<file path="config.mk">
export PLATFORM = asap7
export DESIGN_NAME = he_mem_test_sequencer
export DESIGN_NICKNAME = d
export VERILOG_FILES = /design/src/rtl/he_mem_seq_pkg.sv /design/src/rtl/he_mem_seq_timer.sv /design/src/rtl/he_mem_test_sequencer.sv
export SDC_FILE = /design/constraint.sdc
export NUM_CORES = 1
export LEC_CHECK = 0
export BUFFER_PORTS_ARGS = -buffer_cell BUFx2_ASAP7_75t_R
export CORE_UTILIZATION = 60
export CORNER = WC
export CTS_CLUSTER_DIAMETER = 25
export CTS_CLUSTER_SIZE = 40
export DETAILED_ROUTE_END_ITERATION = 8
export GPL_TIMING_DRIVEN = 0
export PLACE_DENSITY = 0.93
export SLEW_MARGIN = 20
export SYNTH_ARGS = -nofsm -noshare
export SYNTH_HDL_FRONTEND = slang
export SYNTH_SLANG_ARGS = --single-unit
export TNS_END_PERCENT = 20
</file>
<file path="constraint.sdc">
# times in ps, capacitances in fF
create_clock -name clk -period 2850 [get_ports clk]
set_input_delay 570 -clock clk [delete_from_list [all_inputs] [get_ports clk]]
set_output_delay 570 -clock clk [all_outputs]
set_load 1 [all_outputs]
</file>
<file path="src/rtl/he_mem_seq_pkg.sv">
// Shared types and constants for the HE-MEM CSR test sequencer.
package he_mem_seq_pkg;

  typedef enum logic [3:0] {
    S_IDLE,
    S_RD_EDFH,
    S_RD_ESTAT,
    S_EGAP,
    S_WR_SRC,
    S_WR_DST,
    S_WR_NUM,
    S_WR_CFG,
    S_WR_CTL_RUN,
    S_WR_CTL_GO,
    S_RD_STAT,
    S_GAP,
    S_RD_ERR,
    S_WR_CTL_STOP,
    S_FIN
  } seq_state_e;

  // HE-LB register offsets relative to AFU_BASE
  localparam logic [15:0] OFF_SRC     = 16'h0120;
  localparam logic [15:0] OFF_DST     = 16'h0128;
  localparam logic [15:0] OFF_NUM     = 16'h0130;
  localparam logic [15:0] OFF_CTL     = 16'h0138;
  localparam logic [15:0] OFF_CFG     = 16'h0140;
  localparam logic [15:0] OFF_STATUS0 = 16'h0160;
  localparam logic [15:0] OFF_ERROR   = 16'h0170;

  // EMIF feature block offsets relative to EMIF_BASE
  localparam logic [15:0] OFF_EMIF_DFH    = 16'h0000;
  localparam logic [15:0] OFF_EMIF_STATUS = 16'h0008;
  localparam logic [11:0] EMIF_FEAT_ID    = 12'h009;

  // CTL register values: reset released, go, stop
  localparam logic [63:0] CTL_RUN  = 64'h1;
  localparam logic [63:0] CTL_GO   = 64'h3;
  localparam logic [63:0] CTL_STOP = 64'h7;

  localparam logic [2:0] ERR_OK       = 3'd0;
  localparam logic [2:0] ERR_TIMEOUT  = 3'd1;
  localparam logic [2:0] ERR_AFU      = 3'd2;
  localparam logic [2:0] ERR_FEAT     = 3'd3;
  localparam logic [2:0] ERR_CAL      = 3'd4;

endpackage

</file>
<file path="src/rtl/he_mem_seq_timer.sv">
// Poll-gap down-counter and timeout up-counter for the HE-MEM sequencer.
module he_mem_seq_timer #(
  parameter int unsigned POLL_GAP    = 64,
  parameter int unsigned TIMEOUT_CYC = 1_000_000
) (
  input  logic clk,
  input  logic rst,
  input  logic gap_load,
  output logic gap_zero,
  input  logic to_clr,
  input  logic to_en,
  output logic to_expired
);

  localparam logic [31:0] GAP_RELOAD = (POLL_GAP == 0) ? '0 : 32'(POLL_GAP - 1);

  logic [31:0] gap_cnt_q, gap_cnt_d;
  logic [31:0] to_cnt_q, to_cnt_d;

  assign gap_zero   = (gap_cnt_q == '0);
  assign to_expired = (to_cnt_q >= TIMEOUT_CYC);

  // Gap counter reloads on entry to a wait state and runs down to zero; timeout counter saturates once expired
  always_comb begin
    gap_cnt_d = gap_cnt_q;
    to_cnt_d  = to_cnt_q;
    if (gap_load) begin
      gap_cnt_d = GAP_RELOAD;
    end else if (!gap_zero) begin
      gap_cnt_d = gap_cnt_q - 32'd1;
    end
    if (to_clr) begin
      to_cnt_d = '0;
    end else if (to_en && !to_expired) begin
      to_cnt_d = to_cnt_q + 32'd1;
    end
  end

  // Counter registers
  always_ff @(posedge clk or posedge rst) begin
    if (rst) begin
      gap_cnt_q <= '0;
      to_cnt_q  <= '0;
    end else begin
      gap_cnt_q <= gap_cnt_d;
      to_cnt_q  <= to_cnt_d;
    end
  end

endmodule

</file>
<file path="src/rtl/he_mem_test_sequencer.sv">
// CSR master that configures, starts, polls and stops the HE-MEM (HE-LB) AFU.
// Define HE_MEM_SEQ_EMIF_CAL_CHECK_EN to check the EMIF feature ID and wait
// for memory calibration before touching the AFU.
module he_mem_test_sequencer
  import he_mem_seq_pkg::*;
#(
  parameter int unsigned        ADDR_W      = 16,
  parameter logic [ADDR_W-1:0]  AFU_BASE    = '0,
  parameter logic [ADDR_W-1:0]  EMIF_BASE   = '0,
  parameter int unsigned        NUM_EMIF_CH = 4,
  parameter int unsigned        POLL_GAP    = 64,
  parameter int unsigned        TIMEOUT_CYC = 1_000_000
) (
  input  logic              clk,
  input  logic              rst,
  input  logic              start,
  input  logic [63:0]       cfg_src_addr,
  input  logic [63:0]       cfg_dst_addr,
  input  logic [31:0]       cfg_num_lines,
  input  logic [31:0]       cfg_mode,
  output logic              csr_req_valid,
  input  logic              csr_req_ready,
  output logic              csr_req_write,
  output logic [ADDR_W-1:0] csr_req_addr,
  output logic [63:0]       csr_req_wdata,
  input  logic              csr_rsp_valid,
  input  logic [63:0]       csr_rsp_rdata,
  output logic              busy,
  output logic              done,
  output logic [2:0]        err_code,
  output logic [63:0]       status0
);

  localparam logic [63:0] CAL_MASK =
    (NUM_EMIF_CH >= 64) ? '1 : ((64'd1 << NUM_EMIF_CH) - 64'd1);

  seq_state_e  state_q, state_d;
  logic        rd_pend_q, rd_pend_d;
  logic [63:0] src_q, src_d;
  logic [63:0] dst_q, dst_d;
  logic [31:0] num_q, num_d;
  logic [31:0] mode_q, mode_d;
  logic [2:0]  err_q, err_d;
  logic [63:0] status0_q, status0_d;

  logic gap_load, gap_zero, to_clr, to_en, to_expired;
  logic acc, rsp, cal_ok;

  function automatic logic [ADDR_W-1:0] afu_addr(input logic [15:0] off);
    return AFU_BASE + ADDR_W'(off);
  endfunction

  function automatic logic [ADDR_W-1:0] emif_addr(input logic [15:0] off);
    return EMIF_BASE + ADDR_W'(off);
  endfunction

  he_mem_seq_timer #(
    .POLL_GAP    (POLL_GAP),
    .TIMEOUT_CYC (TIMEOUT_CYC)
  ) u_timer (
    .clk        (clk),
    .rst        (rst),
    .gap_load   (gap_load),
    .gap_zero   (gap_zero),
    .to_clr     (to_clr),
    .to_en      (to_en),
    .to_expired (to_expired)
  );

  // Responses only count while a read is outstanding
  assign acc    = csr_req_valid && csr_req_ready;
  assign rsp    = rd_pend_q && csr_rsp_valid;
  assign cal_ok = ((csr_rsp_rdata & CAL_MASK) == CAL_MASK);

  assign busy     = (state_q != S_IDLE) && (state_q != S_FIN);
  assign done     = (state_q == S_FIN);
  assign err_code = err_q;
  assign status0  = status0_q;

  // Request fields are a pure function of state and latched config, so they hold while stalled
  always_comb begin
    csr_req_valid = 1'b0;
    csr_req_write = 1'b0;
    csr_req_addr  = '0;
    csr_req_wdata = '0;
    case (state_q)
      S_WR_SRC:      begin csr_req_valid = 1'b1; csr_req_write = 1'b1; csr_req_addr = afu_addr(OFF_SRC); csr_req_wdata = src_q; end
      S_WR_DST:      begin csr_req_valid = 1'b1; csr_req_write = 1'b1; csr_req_addr = afu_addr(OFF_DST); csr_req_wdata = dst_q; end
      S_WR_NUM:      begin csr_req_valid = 1'b1; csr_req_write = 1'b1; csr_req_addr = afu_addr(OFF_NUM); csr_req_wdata = {32'h0, num_q}; end
      S_WR_CFG:      begin csr_req_valid = 1'b1; csr_req_write = 1'b1; csr_req_addr = afu_addr(OFF_CFG); csr_req_wdata = {32'h0, mode_q}; end
      S_WR_CTL_RUN:  begin csr_req_valid = 1'b1; csr_req_write = 1'b1; csr_req_addr = afu_addr(OFF_CTL); csr_req_wdata = CTL_RUN; end
      S_WR_CTL_GO:   begin csr_req_valid = 1'b1; csr_req_write = 1'b1; csr_req_addr = afu_addr(OFF_CTL); csr_req_wdata = CTL_GO; end
      S_WR_CTL_STOP: begin csr_req_valid = 1'b1; csr_req_write = 1'b1; csr_req_addr = afu_addr(OFF_CTL); csr_req_wdata = CTL_STOP; end
      S_RD_STAT:     begin csr_req_valid = !rd_pend_q; csr_req_addr = afu_addr(OFF_STATUS0); end
      S_RD_ERR:      begin csr_req_valid = !rd_pend_q; csr_req_addr = afu_addr(OFF_ERROR); end
      S_RD_EDFH:     begin csr_req_valid = !rd_pend_q; csr_req_addr = emif_addr(OFF_EMIF_DFH); end
      S_RD_ESTAT:    begin csr_req_valid = !rd_pend_q; csr_req_addr = emif_addr(OFF_EMIF_STATUS); end
      default: ;
    endcase
  end

  // Next-state, read tracking and result capture
  always_comb begin
    state_d   = state_q;
    rd_pend_d = rd_pend_q;
    src_d     = src_q;
    dst_d     = dst_q;
    num_d     = num_q;
    mode_d    = mode_q;
    err_d     = err_q;
    status0_d = status0_q;
    gap_load  = 1'b0;
    to_clr    = 1'b0;
    to_en     = 1'b0;

    if (acc && !csr_req_write) begin
      rd_pend_d = 1'b1;
    end
    if (rsp) begin
      rd_pend_d = 1'b0;
    end

    case (state_q)
      S_IDLE: begin
        if (start) begin
          src_d  = cfg_src_addr;
          dst_d  = cfg_dst_addr;
          num_d  = cfg_num_lines;
          mode_d = cfg_mode;
          err_d  = ERR_OK;
`ifdef HE_MEM_SEQ_EMIF_CAL_CHECK_EN
          state_d = S_RD_EDFH;
`else
          state_d = S_WR_SRC;
`endif
        end
      end
      // EMIF states are reachable only through the calibration-check entry above
      S_RD_EDFH: begin
        if (rsp) begin
          if (csr_rsp_rdata[11:0] != EMIF_FEAT_ID) begin
            err_d   = ERR_FEAT;
            state_d = S_FIN;
          end else begin
            to_clr  = 1'b1;
            state_d = S_RD_ESTAT;
          end
        end
      end
      S_RD_ESTAT: begin
        to_en = 1'b1;
        if (rsp) begin
          if (cal_ok) begin
            state_d = S_WR_SRC;
          end else if (to_expired) begin
            err_d   = ERR_CAL;
            state_d = S_FIN;
          end else begin
            gap_load = 1'b1;
            state_d  = S_EGAP;
          end
        end
      end
      S_EGAP: begin
        to_en = 1'b1;
        if (to_expired) begin
          err_d   = ERR_CAL;
          state_d = S_FIN;
        end else if (gap_zero) begin
          state_d = S_RD_ESTAT;
        end
      end
      S_WR_SRC:     if (acc) state_d = S_WR_DST;
      S_WR_DST:     if (acc) state_d = S_WR_NUM;
      S_WR_NUM:     if (acc) state_d = S_WR_CFG;
      S_WR_CFG:     if (acc) state_d = S_WR_CTL_RUN;
      S_WR_CTL_RUN: if (acc) state_d = S_WR_CTL_GO;
      S_WR_CTL_GO: begin
        if (acc) begin
          to_clr  = 1'b1;
          state_d = S_RD_STAT;
        end
      end
      // A completing read wins over a timeout reached in the same cycle
      S_RD_STAT: begin
        to_en = 1'b1;
        if (rsp) begin
          status0_d = csr_rsp_rdata;
          if (csr_rsp_rdata[63:32] >= num_q) begin
            state_d = S_RD_ERR;
          end else if (to_expired) begin
            err_d   = ERR_TIMEOUT;
            state_d = S_WR_CTL_STOP;
          end else begin
            gap_load = 1'b1;
            state_d  = S_GAP;
          end
        end
      end
      S_GAP: begin
        to_en = 1'b1;
        if (to_expired) begin
          err_d   = ERR_TIMEOUT;
          state_d = S_WR_CTL_STOP;
        end else if (gap_zero) begin
          state_d = S_RD_STAT;
        end
      end
      S_RD_ERR: begin
        if (rsp) begin
          if (csr_rsp_rdata != '0) begin
            err_d = ERR_AFU;
          end
          state_d = S_WR_CTL_STOP;
        end
      end
      S_WR_CTL_STOP: if (acc) state_d = S_FIN;
      S_FIN:         state_d = S_IDLE;
      default:       state_d = S_IDLE;
    endcase
  end

  // State and datapath registers
  always_ff @(posedge clk or posedge rst) begin
    if (rst) begin
      state_q   <= S_IDLE;
      rd_pend_q <= 1'b0;
      src_q     <= '0;
      dst_q     <= '0;
      num_q     <= '0;
      mode_q    <= '0;
      err_q     <= '0;
      status0_q <= '0;
    end else begin
      state_q   <= state_d;
      rd_pend_q <= rd_pend_d;
      src_q     <= src_d;
      dst_q     <= dst_d;
      num_q     <= num_d;
      mode_q    <= mode_d;
      err_q     <= err_d;
      status0_q <= status0_d;
    end
  end

endmodule
</file>
==> results.yml, run 1 <==
run_status:
  status: "complete, no violations"
placement:
  place.gp.congestion: 0.614
  post-dp-hpwl_mm: 5.08
  dp.cells: 2483
  pre_cts_ws_ps: 1707
  port_buffers: 400
synth:
  yosysWarnings: 1
  ys_types: 38
  synth_top_flop_cell: "DFFASRHQNx1"
  avgSynthCellArea_um2: 0.154
  ys_seq_area_share_pct: 51.0
  synth_seq_cells: 328
  synth.cell_area_um2: 244
  synth-async-reset-ratio_pct: 100
  syn_inst: 1587
detailed_routing:
  vias_per_cell: 7.45
  first_pass_iters: 4
  routed-wl-m4_mm: 1.09
  wl_mm: 6.25
  wl_m2_mm: 1.80
  ant_nets: 0
  wl_per_cell_um: 2.50
  m3RoutedLength_mm: 3.08
  drc: 0
  drt-initial-drc-count: 603
  vias: 18600
critical_path:
  cp_top_family: "buffers and inverters"
  worstSetupStartpointType: "flop"
  path_buf_inv: 6
  crit_arrival_ps: 739
  cp_common_cell: "BUFx2"
  worstRegToRegCells: 11
  path_class: "reg2out"
  end_kind: "primary output"
  worstPathRequired_ps: 2280
  path_depth: 9
  cp_slowest_cell: "DFFASRHQNx1"
  cp_slowest_stage_delay_ps: 91
  worstPathCellList: "BUFx2 -> INVx1 -> BUFx2 -> AND2x2 -> NAND2x1 -> BUFx2 -> BUFx2 -> OAI22x1 -> BUFx2"
  crit_path_max_fanout: 10
timing:
  clock.fmax_mhz: 764
  post-route-period-util_pct: 45.9
  slew_violations: 0
  rsz0062_at_grt: "no"
  fin_skew_ps: 16.0
  setup_viol: 0
  hold_ws_ps: 85.4
  worst_slack_ps: 1541
  setup_tns_ps: 0
  worst_pin_slew_ps: 128
  hold_violations: 0
  maxSlewHeadroom_pct: 59.9
  min_period_ps: 1309
floorplan:
  die_h_um: 22.2
  dieArea_um2: 491
  die_w_um: 22.2
  num_io_pins: 412
  initial_core_util_pct: 60.8
  core_area_um2: 401
  rows: 74
final_layout:
  final_nets: 2610
  multi_input_area_um2: 105
  layoutNonFillerInstCount: 2497
  final_cell_mix: "BUFx2 (505), DFFASRHQNx1 (328), TIEHIx1 (328), NAND2x1 (282), OA21x2 (280)"
  areaGrowthSynthToFinish_pct: 22.3
  drive_gt1_share_pct: 40.2
  insertedDiodeCount: 0
  seqCellArea_um2: 124
  n_fill_cell: 1790
  final_common_cell: "BUFx2"
worst_hold_path:
  hold_class: "reg2reg"
  hold_depth: 1
clocking:
  clk_pin_slew_ps: 57
  cts_sinks: 328
  cts_max_level: 1
  clockBufferDepth: 3
  cts.root.buffer_cell: "BUFx4"
  postCtsSetupBuffers: 0
  cts_tree: "done"
  cts_made_buffers: 12
  ctsResizeCount: 0
  clk_latency_ps: 138
  cts_hold_buf: 0
global_route:
  grt-ovfl-total: 0
  grt_pass1_vias: 17100
  grt_use_total_pct: 15.1
  grt_pass1_wl_mm: 9.41
  grt_max_degree: 41
power_and_ir_drop:
  ir_drop_v: 0.000638
  p_per_area_nw_per_um2: 1540
  leakage_nw: 3040
job:
  cap_violations: 0
cell usage after synthesis, drive strengths merged (2+ instances only):
cell	n	area (µm²)
OR5	12	1.40
BUF	109	8.06
NAND3	5	0.802
XNOR2	17	2.73
AO22	6	0.787
AND3	41	3.59
XOR2	30	4.81
OR3	20	1.75
INV	152	6.65
OA211	16	1.87
AOI21	14	1.63
OR4	20	2.04
NAND2	282	24.7
AND5	4	0.467
AO32	4	0.467
OA21	280	28.6
DFFASRHQN	328	124
MAJ	5	0.656
AO221	41	5.98
AO21	16	1.40
AOI211	2	0.350
AND4	17	1.74
AND2	48	4.20
OAI22	63	9.19
OA22	2	0.292
OAI21	9	1.05
NOR2	28	2.45
OR2	8	0.700
through the flow:
| stage | power, mW | utilization (%) | cell area (µm²) |
|---|---|---|---|
| after detailed placement | 0.416 | 73.7 | 296 |
| final | 0.459 | 74.3 | 298 |
| after global placement | 0.414 | 72.8 | 292 |
| after global routing | 0.472 | 74.3 | 298 |
| after CTS | 0.457 | 74.3 | 298 |
| after floorplan | 0.365 | - | 259 |
kinds of logic (layout without fill, tap and decap cells):
kind of cell / after synthesis / in the layout / synth area share (%)
simple gates: 486 / 486 / 18.0
compound gates: 458 / 458 / 21.6
flops: 328 / 328 / 51.0
buf+inv: 261 / 686 / 6.03
xor+xnor: 47 / 47 / 3.09
fa+ha+maj: 5 / 5 / 0.269
other cells: 2 / 339 / 0.0359
power by group:
| part | switching (mW) | total [mW] | internal (mW) |
|---|---|---|---|
| combinational | 0.0910 | 0.213 | 0.120 |
| sequential | 0.0407 | 0.204 | 0.162 |
| clock | 0.0309 | 0.0427 | 0.0117 |
state kept, by name, summed over array words and instances (netlist names):
register / cells
dst_q: 64
err_code: 3
mode_q: 32
num_q: 32
rd_pend_q: 1
src_q: 64
state_q: 4
status0: 64
u_timer.gap_cnt_q: 32
u_timer.to_cnt_q: 32
per-layer routing:
metal	global-route usage [%]	up-vias	share of wire (%)
M1	-	6522	-
M2	32.4	9994	29
M3	31.3	1871	49
M4	6.80	225	17
M5	3.76	0	4.5
M6	0	0	0
M7	0	-	0
cell type report:
type / count / share of cell area (%)
multi-input combinational: 996 / 35.1
tie: 339 / 4.97
sequential: 328 / 41.7
tap: 148 / 1.45
inverter: 152 / 2.24
clock inverter: 1 / 0.186
clock buffer: 13 / 0.689
timing repair buffer: 411 / 11.0
buffer: 109 / 2.70
worst paths after layout:
path,start,slack [ps],end
max reg2reg,state_q[1]$_DFFE_PP0P_,2155,u_timer.to_cnt_q[16]$_DFFE_PP0P_
min,u_timer.to_cnt_q[22]$_DFFE_PP0P_,85,u_timer.to_cnt_q[22]$_DFFE_PP0P_
max in group asynchronous,rst,2174,src_q[56]$_DFFE_PP0P_
min reg2reg,u_timer.to_cnt_q[22]$_DFFE_PP0P_,85,u_timer.to_cnt_q[22]$_DFFE_PP0P_
min in group asynchronous,rst,430,status0[24]$_DFFE_PP0P_
max,state_q[0]$_DFFE_PP0P_,1541,csr_req_wdata[42]
Note: power is estimated with default switching activity, not from simulation.
==> inputs of run 2 (changes only) <==
- CORE_UTILIZATION: 60 -> 51
- PLACE_DENSITY: 0.93 -> 0.85
- clock period: 2850 -> 1120 ps (I/O delays scaled with it)
==> run 2 against run 1 <==
- wire length is 0.78% higher
- combinational power rose to 2.5 times the previous value
- final cell count increased by 0.36%
- die area increased by 16%
- hold slack improved by 1.1 ps
- sequential cell count is the same
- non-clock buffer count down 3
- clock skew up 1.1 ps
- sequential share of layout area is 0.22 points lower
- cell area increased by 0.52%
- first-iteration DRC count shrank 22%
- via count down 1.3%
- highest routed layer is now M7
==> results.yml, run 2 (synthesis gave the netlist of run 1 again) <==
run_status:
  status: "complete, no violations"
clocking:
  clockBufferDepth: 3
  cts.root.buffer_cell: "BUFx8"
  cts_made_buffers: 12
  clk_pin_slew_ps: 41
  ctsResizeCount: 0
  cts_hold_buf: 0
  cts_tree: "done"
  postCtsSetupBuffers: 0
  cts_max_level: 1
  cts_sinks: 328
  clk_latency_ps: 122
critical_path:
  cp_slowest_cell: "BUFx2"
  crit_path_max_fanout: 10
  worstSetupStartpointType: "flop"
  crit_arrival_ps: 725
  cp_top_family: "buffers and inverters"
  path_class: "reg2out"
  path_buf_inv: 6
  cp_slowest_stage_delay_ps: 90
  worstPathRequired_ps: 896
  end_kind: "primary output"
  cp_common_cell: "BUFx2"
  worstPathCellList: "BUFx2 -> INVx1 -> BUFx2 -> AND2x2 -> NAND2x1 -> BUFx2 -> BUFx2 -> OAI22x1 -> BUFx2"
timing:
  slew_violations: 0
  worst_pin_slew_ps: 122
  fin_skew_ps: 17.2
  maxSlewHeadroom_pct: 61.9
  setup_viol: 0
  post-route-period-util_pct: 84.7
  setup_tns_ps: 0
  rsz0062_at_grt: "no"
  min_period_ps: 949
  clock.fmax_mhz: 1050
  hold_ws_ps: 86.4
  hold_violations: 0
power_and_ir_drop:
  leakage_nw: 3070
  p_per_area_nw_per_um2: 3990
  totalPowerFinal_mw: 1.20
  ir_drop_v: 0.00259
detailed_routing:
  first_pass_iters: 4
  ant_nets: 0
  drt-initial-drc-count: 469
  drc: 0
  wl_mm: 6.30
  vias: 18400
  wl_per_cell_um: 2.51
  vias_per_cell: 7.33
floorplan:
  initial_core_util_pct: 51.8
  dieArea_um2: 570
  num_io_pins: 412
  die_w_um: 23.9
  die_h_um: 23.9
  rows: 80
  core_area_um2: 471
final_layout:
  final_cell_mix: "BUFx2 (505), DFFASRHQNx1 (328), TIEHIx1 (328), NAND2x1 (282), OA21x2 (280)"
  finalCoreUtilization_pct: 63.6
  areaGrowthSynthToFinish_pct: 22.9
  final_common_cell: "BUFx2"
  drive_gt1_share_pct: 40.2
  final_nets: 2607
  insertedDiodeCount: 0
placement:
  post-dp-hpwl_mm: 5.09
  port_buffers: 400
  place.gp.congestion: 0.610
global_route:
  grt_pass1_vias: 16800
  grt-ovfl-total: 0
  grt_max_degree: 51
  grt_pass1_wl_mm: 9.43
  grt_use_total_pct: 13.1
worst_hold_path:
  hold_class: "reg2reg"
job:
  cap_violations: 0
==> run 2: cell types whose count changed in the layout (fill, tap and decap cells not counted), sizes merged <==
| cell | previous run | this run |
|---|---|---|
| BUF | 533 | 530 |
==> run 2: through the flow <==
stage / std cells / cell area [µm²] / worst slack, ps
finish: 2506 / 300 / 171
CTS: 2506 / 300 / 189
detailed placement: 2492 / 296 / 324
global route: 2506 / 300 / 160
floorplan: 1924 / 259 / 109
global placement: 2484 / 292 / -154
==> run 2: where the power goes <==
group          leakage, nW  switching, mW  internal (mW)
registers              854          0.102          0.414
clock network         87.7         0.0841         0.0575
logic                 2130          0.231          0.304
==> run 2: final timing paths <==
kind,startpoint,to,slack (ps),cells past startpoint
setup / recovery,state_q[0]$_DFFE_PP0P_,csr_req_wdata[35],171,9
hold / removal,u_timer.to_cnt_q[31]$_DFFE_PP0P_,u_timer.to_cnt_q[31]$_DFFE_PP0P_,86,1
setup reg to reg,state_q[1]$_DFFE_PP0P_,u_timer.to_cnt_q[16]$_DFFE_PP0P_,421,11
hold reg to reg,u_timer.to_cnt_q[31]$_DFFE_PP0P_,u_timer.to_cnt_q[31]$_DFFE_PP0P_,86,1
max in group asynchronous,rst,mode_q[7]$_DFFE_PP0P_,744,6
min in group asynchronous,rst,status0[60]$_DFFE_PP0P_,112,2
==> run 2: worst register-to-register path, delay by kind of cell (launching register included) <==
| kind | cells | stage delay, ps |
|---|---|---|
| AOI/OAI and AO/OA | 2 | 64 |
| buffers and inverters | 4 | 171 |
| DFF | 1 | 124 |
| and+or+nand+nor | 5 | 315 |
==> run 2: area by class of cell <==
type,instances,area (µm²)
fillers,2253,171
clock buffers,13,3.73
tie cells,339,14.8
plain buffers,109,8.06
multi-input cells,996,105
clock inverters,1,0.554
well taps,160,4.67
flip-flops and latches,328,124
inverters,152,6.72
repair buffers,408,32.2
==> run 2: per-layer routing <==
layer	vias up	routed length, µm	GRT usage, %
M7	-	6	0.119
M6	2	0	0
M5	2	302	3.52
M4	226	1040	5.57
M3	1602	2970	25.8
M2	10000	1980	29.6
M1	6516	-	-
==> inputs of run 3 (changes only) <==
- clock period: 1120 -> 860 ps (I/O delays scaled with it)
==> run 3 against run 2 <==
- core utilization decreased by 0.23 points
- setup slack got worse by 150 ps
- wire length about the same
- sequential cell count unchanged
- die area unchanged
- count of clock-buffer cells in the layout unchanged
- hold slack got worse by 13 ps
- via count increased by 0.37%
==> results.yml, run 3 (synthesis gave the netlist of run 1 again) <==
clocking:
  cts_sinks: 328
  clk_latency_ps: 122
  clk_pin_slew_ps: 34
  cts.root.buffer_cell: "BUFx8"
  cts_made_buffers: 12
  postCtsSetupBuffers: 0
  cts_tree: "done"
  cts_max_level: 1
  clockBufferDepth: 3
detailed_routing:
  drc: 0
  vias: 18400
  wl_per_cell_um: 2.52
  drt-initial-drc-count: 522
  vias_per_cell: 7.37
  wl_mm: 6.30
  ant_nets: 0
  first_pass_iters: 4
power_and_ir_drop:
  totalPowerFinal_mw: 1.56
  leakage_nw: 3050
  p_per_area_nw_per_um2: 5210
  ir_drop_v: 0.00266
critical_path:
  worstRegToRegCells: 11
  end_kind: "primary output"
  worstSetupStartpointType: "flop"
  path_class: "reg2out"
  r2r-start: "state_q[1]$_DFFE_PP0P_"
  crit_arrival_ps: 665
  regToRegSetupSlack_ps: 160
  crit_path_max_fanout: 10
  worstPathRequired_ps: 688
  reg2reg_to: "u_timer.to_cnt_q[16]$_DFFE_PP0P_"
final_layout:
  drive_gt1_share_pct: 40.1
  final_common_cell: "BUFx2"
  insertedDiodeCount: 0
  layoutNonFillerInstCount: 2502
  finalCoreUtilization_pct: 63.4
  fin_area_um2: 299
  final_cell_mix: "BUFx2 (497), DFFASRHQNx1 (328), TIEHIx1 (328), NAND2x1 (282), OA21x2 (280)"
  final_nets: 2603
  areaGrowthSynthToFinish_pct: 22.5
floorplan:
  dieArea_um2: 570
  core_area_um2: 471
  rows: 80
  num_io_pins: 412
  die_w_um: 23.9
  die_h_um: 23.9
  initial_core_util_pct: 51.8
placement:
  post-dp-hpwl_mm: 5.03
  place.gp.congestion: 0.619
  postPlaceCellArea_um2: 294
  port_buffers: 400
  dp.cells: 2488
run_status:
  status: "complete, no violations"
global_route:
  grt-ovfl-total: 0
  grt_pass1_vias: 16700
  grt_max_degree: 71
  grt_use_total_pct: 13.0
  grt_pass1_wl_mm: 9.36
timing:
  clock.fmax_mhz: 1190
  setup_viol: 0
  min_period_ps: 837
  slew_violations: 0
  worst_pin_slew_ps: 173
  rsz0062_at_grt: "yes"
  maxSlewHeadroom_pct: 46.0
  fin_skew_ps: 16.0
  hold_violations: 0
  post-route-period-util_pct: 97.4
worst_hold_path:
  hold_class: "in2async"
job:
  cap_violations: 0
==> run 3: changes by cell type in the layout (fill, tap and decap cells not counted) <==
cell     change
INVx11       +1
BUFx16f      -4
BUFx2        -8
INVx6        -1
BUFx3        +8
==> run 3: metal layers <==
| layer | global-route usage, % | up-vias | wire length [µm] |
|---|---|---|---|
| M1 | - | 6508 | - |
| M2 | 29.7 | 9957 | 1960 |
| M3 | 26.0 | 1752 | 3010 |
| M4 | 5.14 | 218 | 1040 |
| M5 | 3.41 | 2 | 291 |
| M6 | 0 | 2 | 0 |
| M7 | 0 | - | 4 |
==> run 3: power by group <==
group	internal [mW]	leakage [nW]	switching, mW
Combinational	0.396	2110	0.301
Sequential	0.539	854	0.133
Clock	0.0749	87.7	0.110
==> run 3: worst max path at each step <==
stage	start	end	slack (ps)
detailed placement	state_q[0]$_DFFE_PP0P_	csr_req_wdata[38]	120
finish	state_q[0]$_DFFE_PP0P_	csr_req_wdata[38]	23
CTS	state_q[0]$_DFFE_PP0P_	csr_req_wdata[38]	6
global placement	rst	dst_q[36]$_DFFE_PP0P_	-40
global route	state_q[0]$_DFFE_PP0P_	csr_req_wdata[44]	-1
floorplan	rst	dst_q[0]$_DFFE_PP0P_	172
==> run 3: critical path, cell delays in order (launching register included) <==
cell and delay (ps):
DFFASRHQNx1 84, BUFx2 49, INVx1 24, BUFx2 50
AND2x2 61, NAND2x1 59, BUFx3 71, BUFx3 67
OAI22x1 33, BUFx2 37
==> run 3: through the flow <==
stage               setup slack, ps  TNS, ps  hold WS [ps]
global placement              -40.5    -3722          85.2
floorplan                       172        0          81.1
detailed placement              120        0          86.3
global route                  -1.23    -1.23          71.2
finish                         22.5        0          73.7
CTS                            5.63        0          76.9
==> run 3: final cells by class <==
type	instances	area [µm²]
buffer	109	8.18
inverter	152	6.79
multi-input combinational	996	105
sequential	328	124
timing repair buffer	404	30.9
clock inverter	1	0.554
tie	339	14.8
fill	2255	172
clock buffer	13	3.73
tap	160	4.67
==> run 3: repair_timing <==
action | in CTS | in global routing
resized for setup | 4 | 4
hold buffers | 0 | 0
setup endpoints to repair | 30 | 30
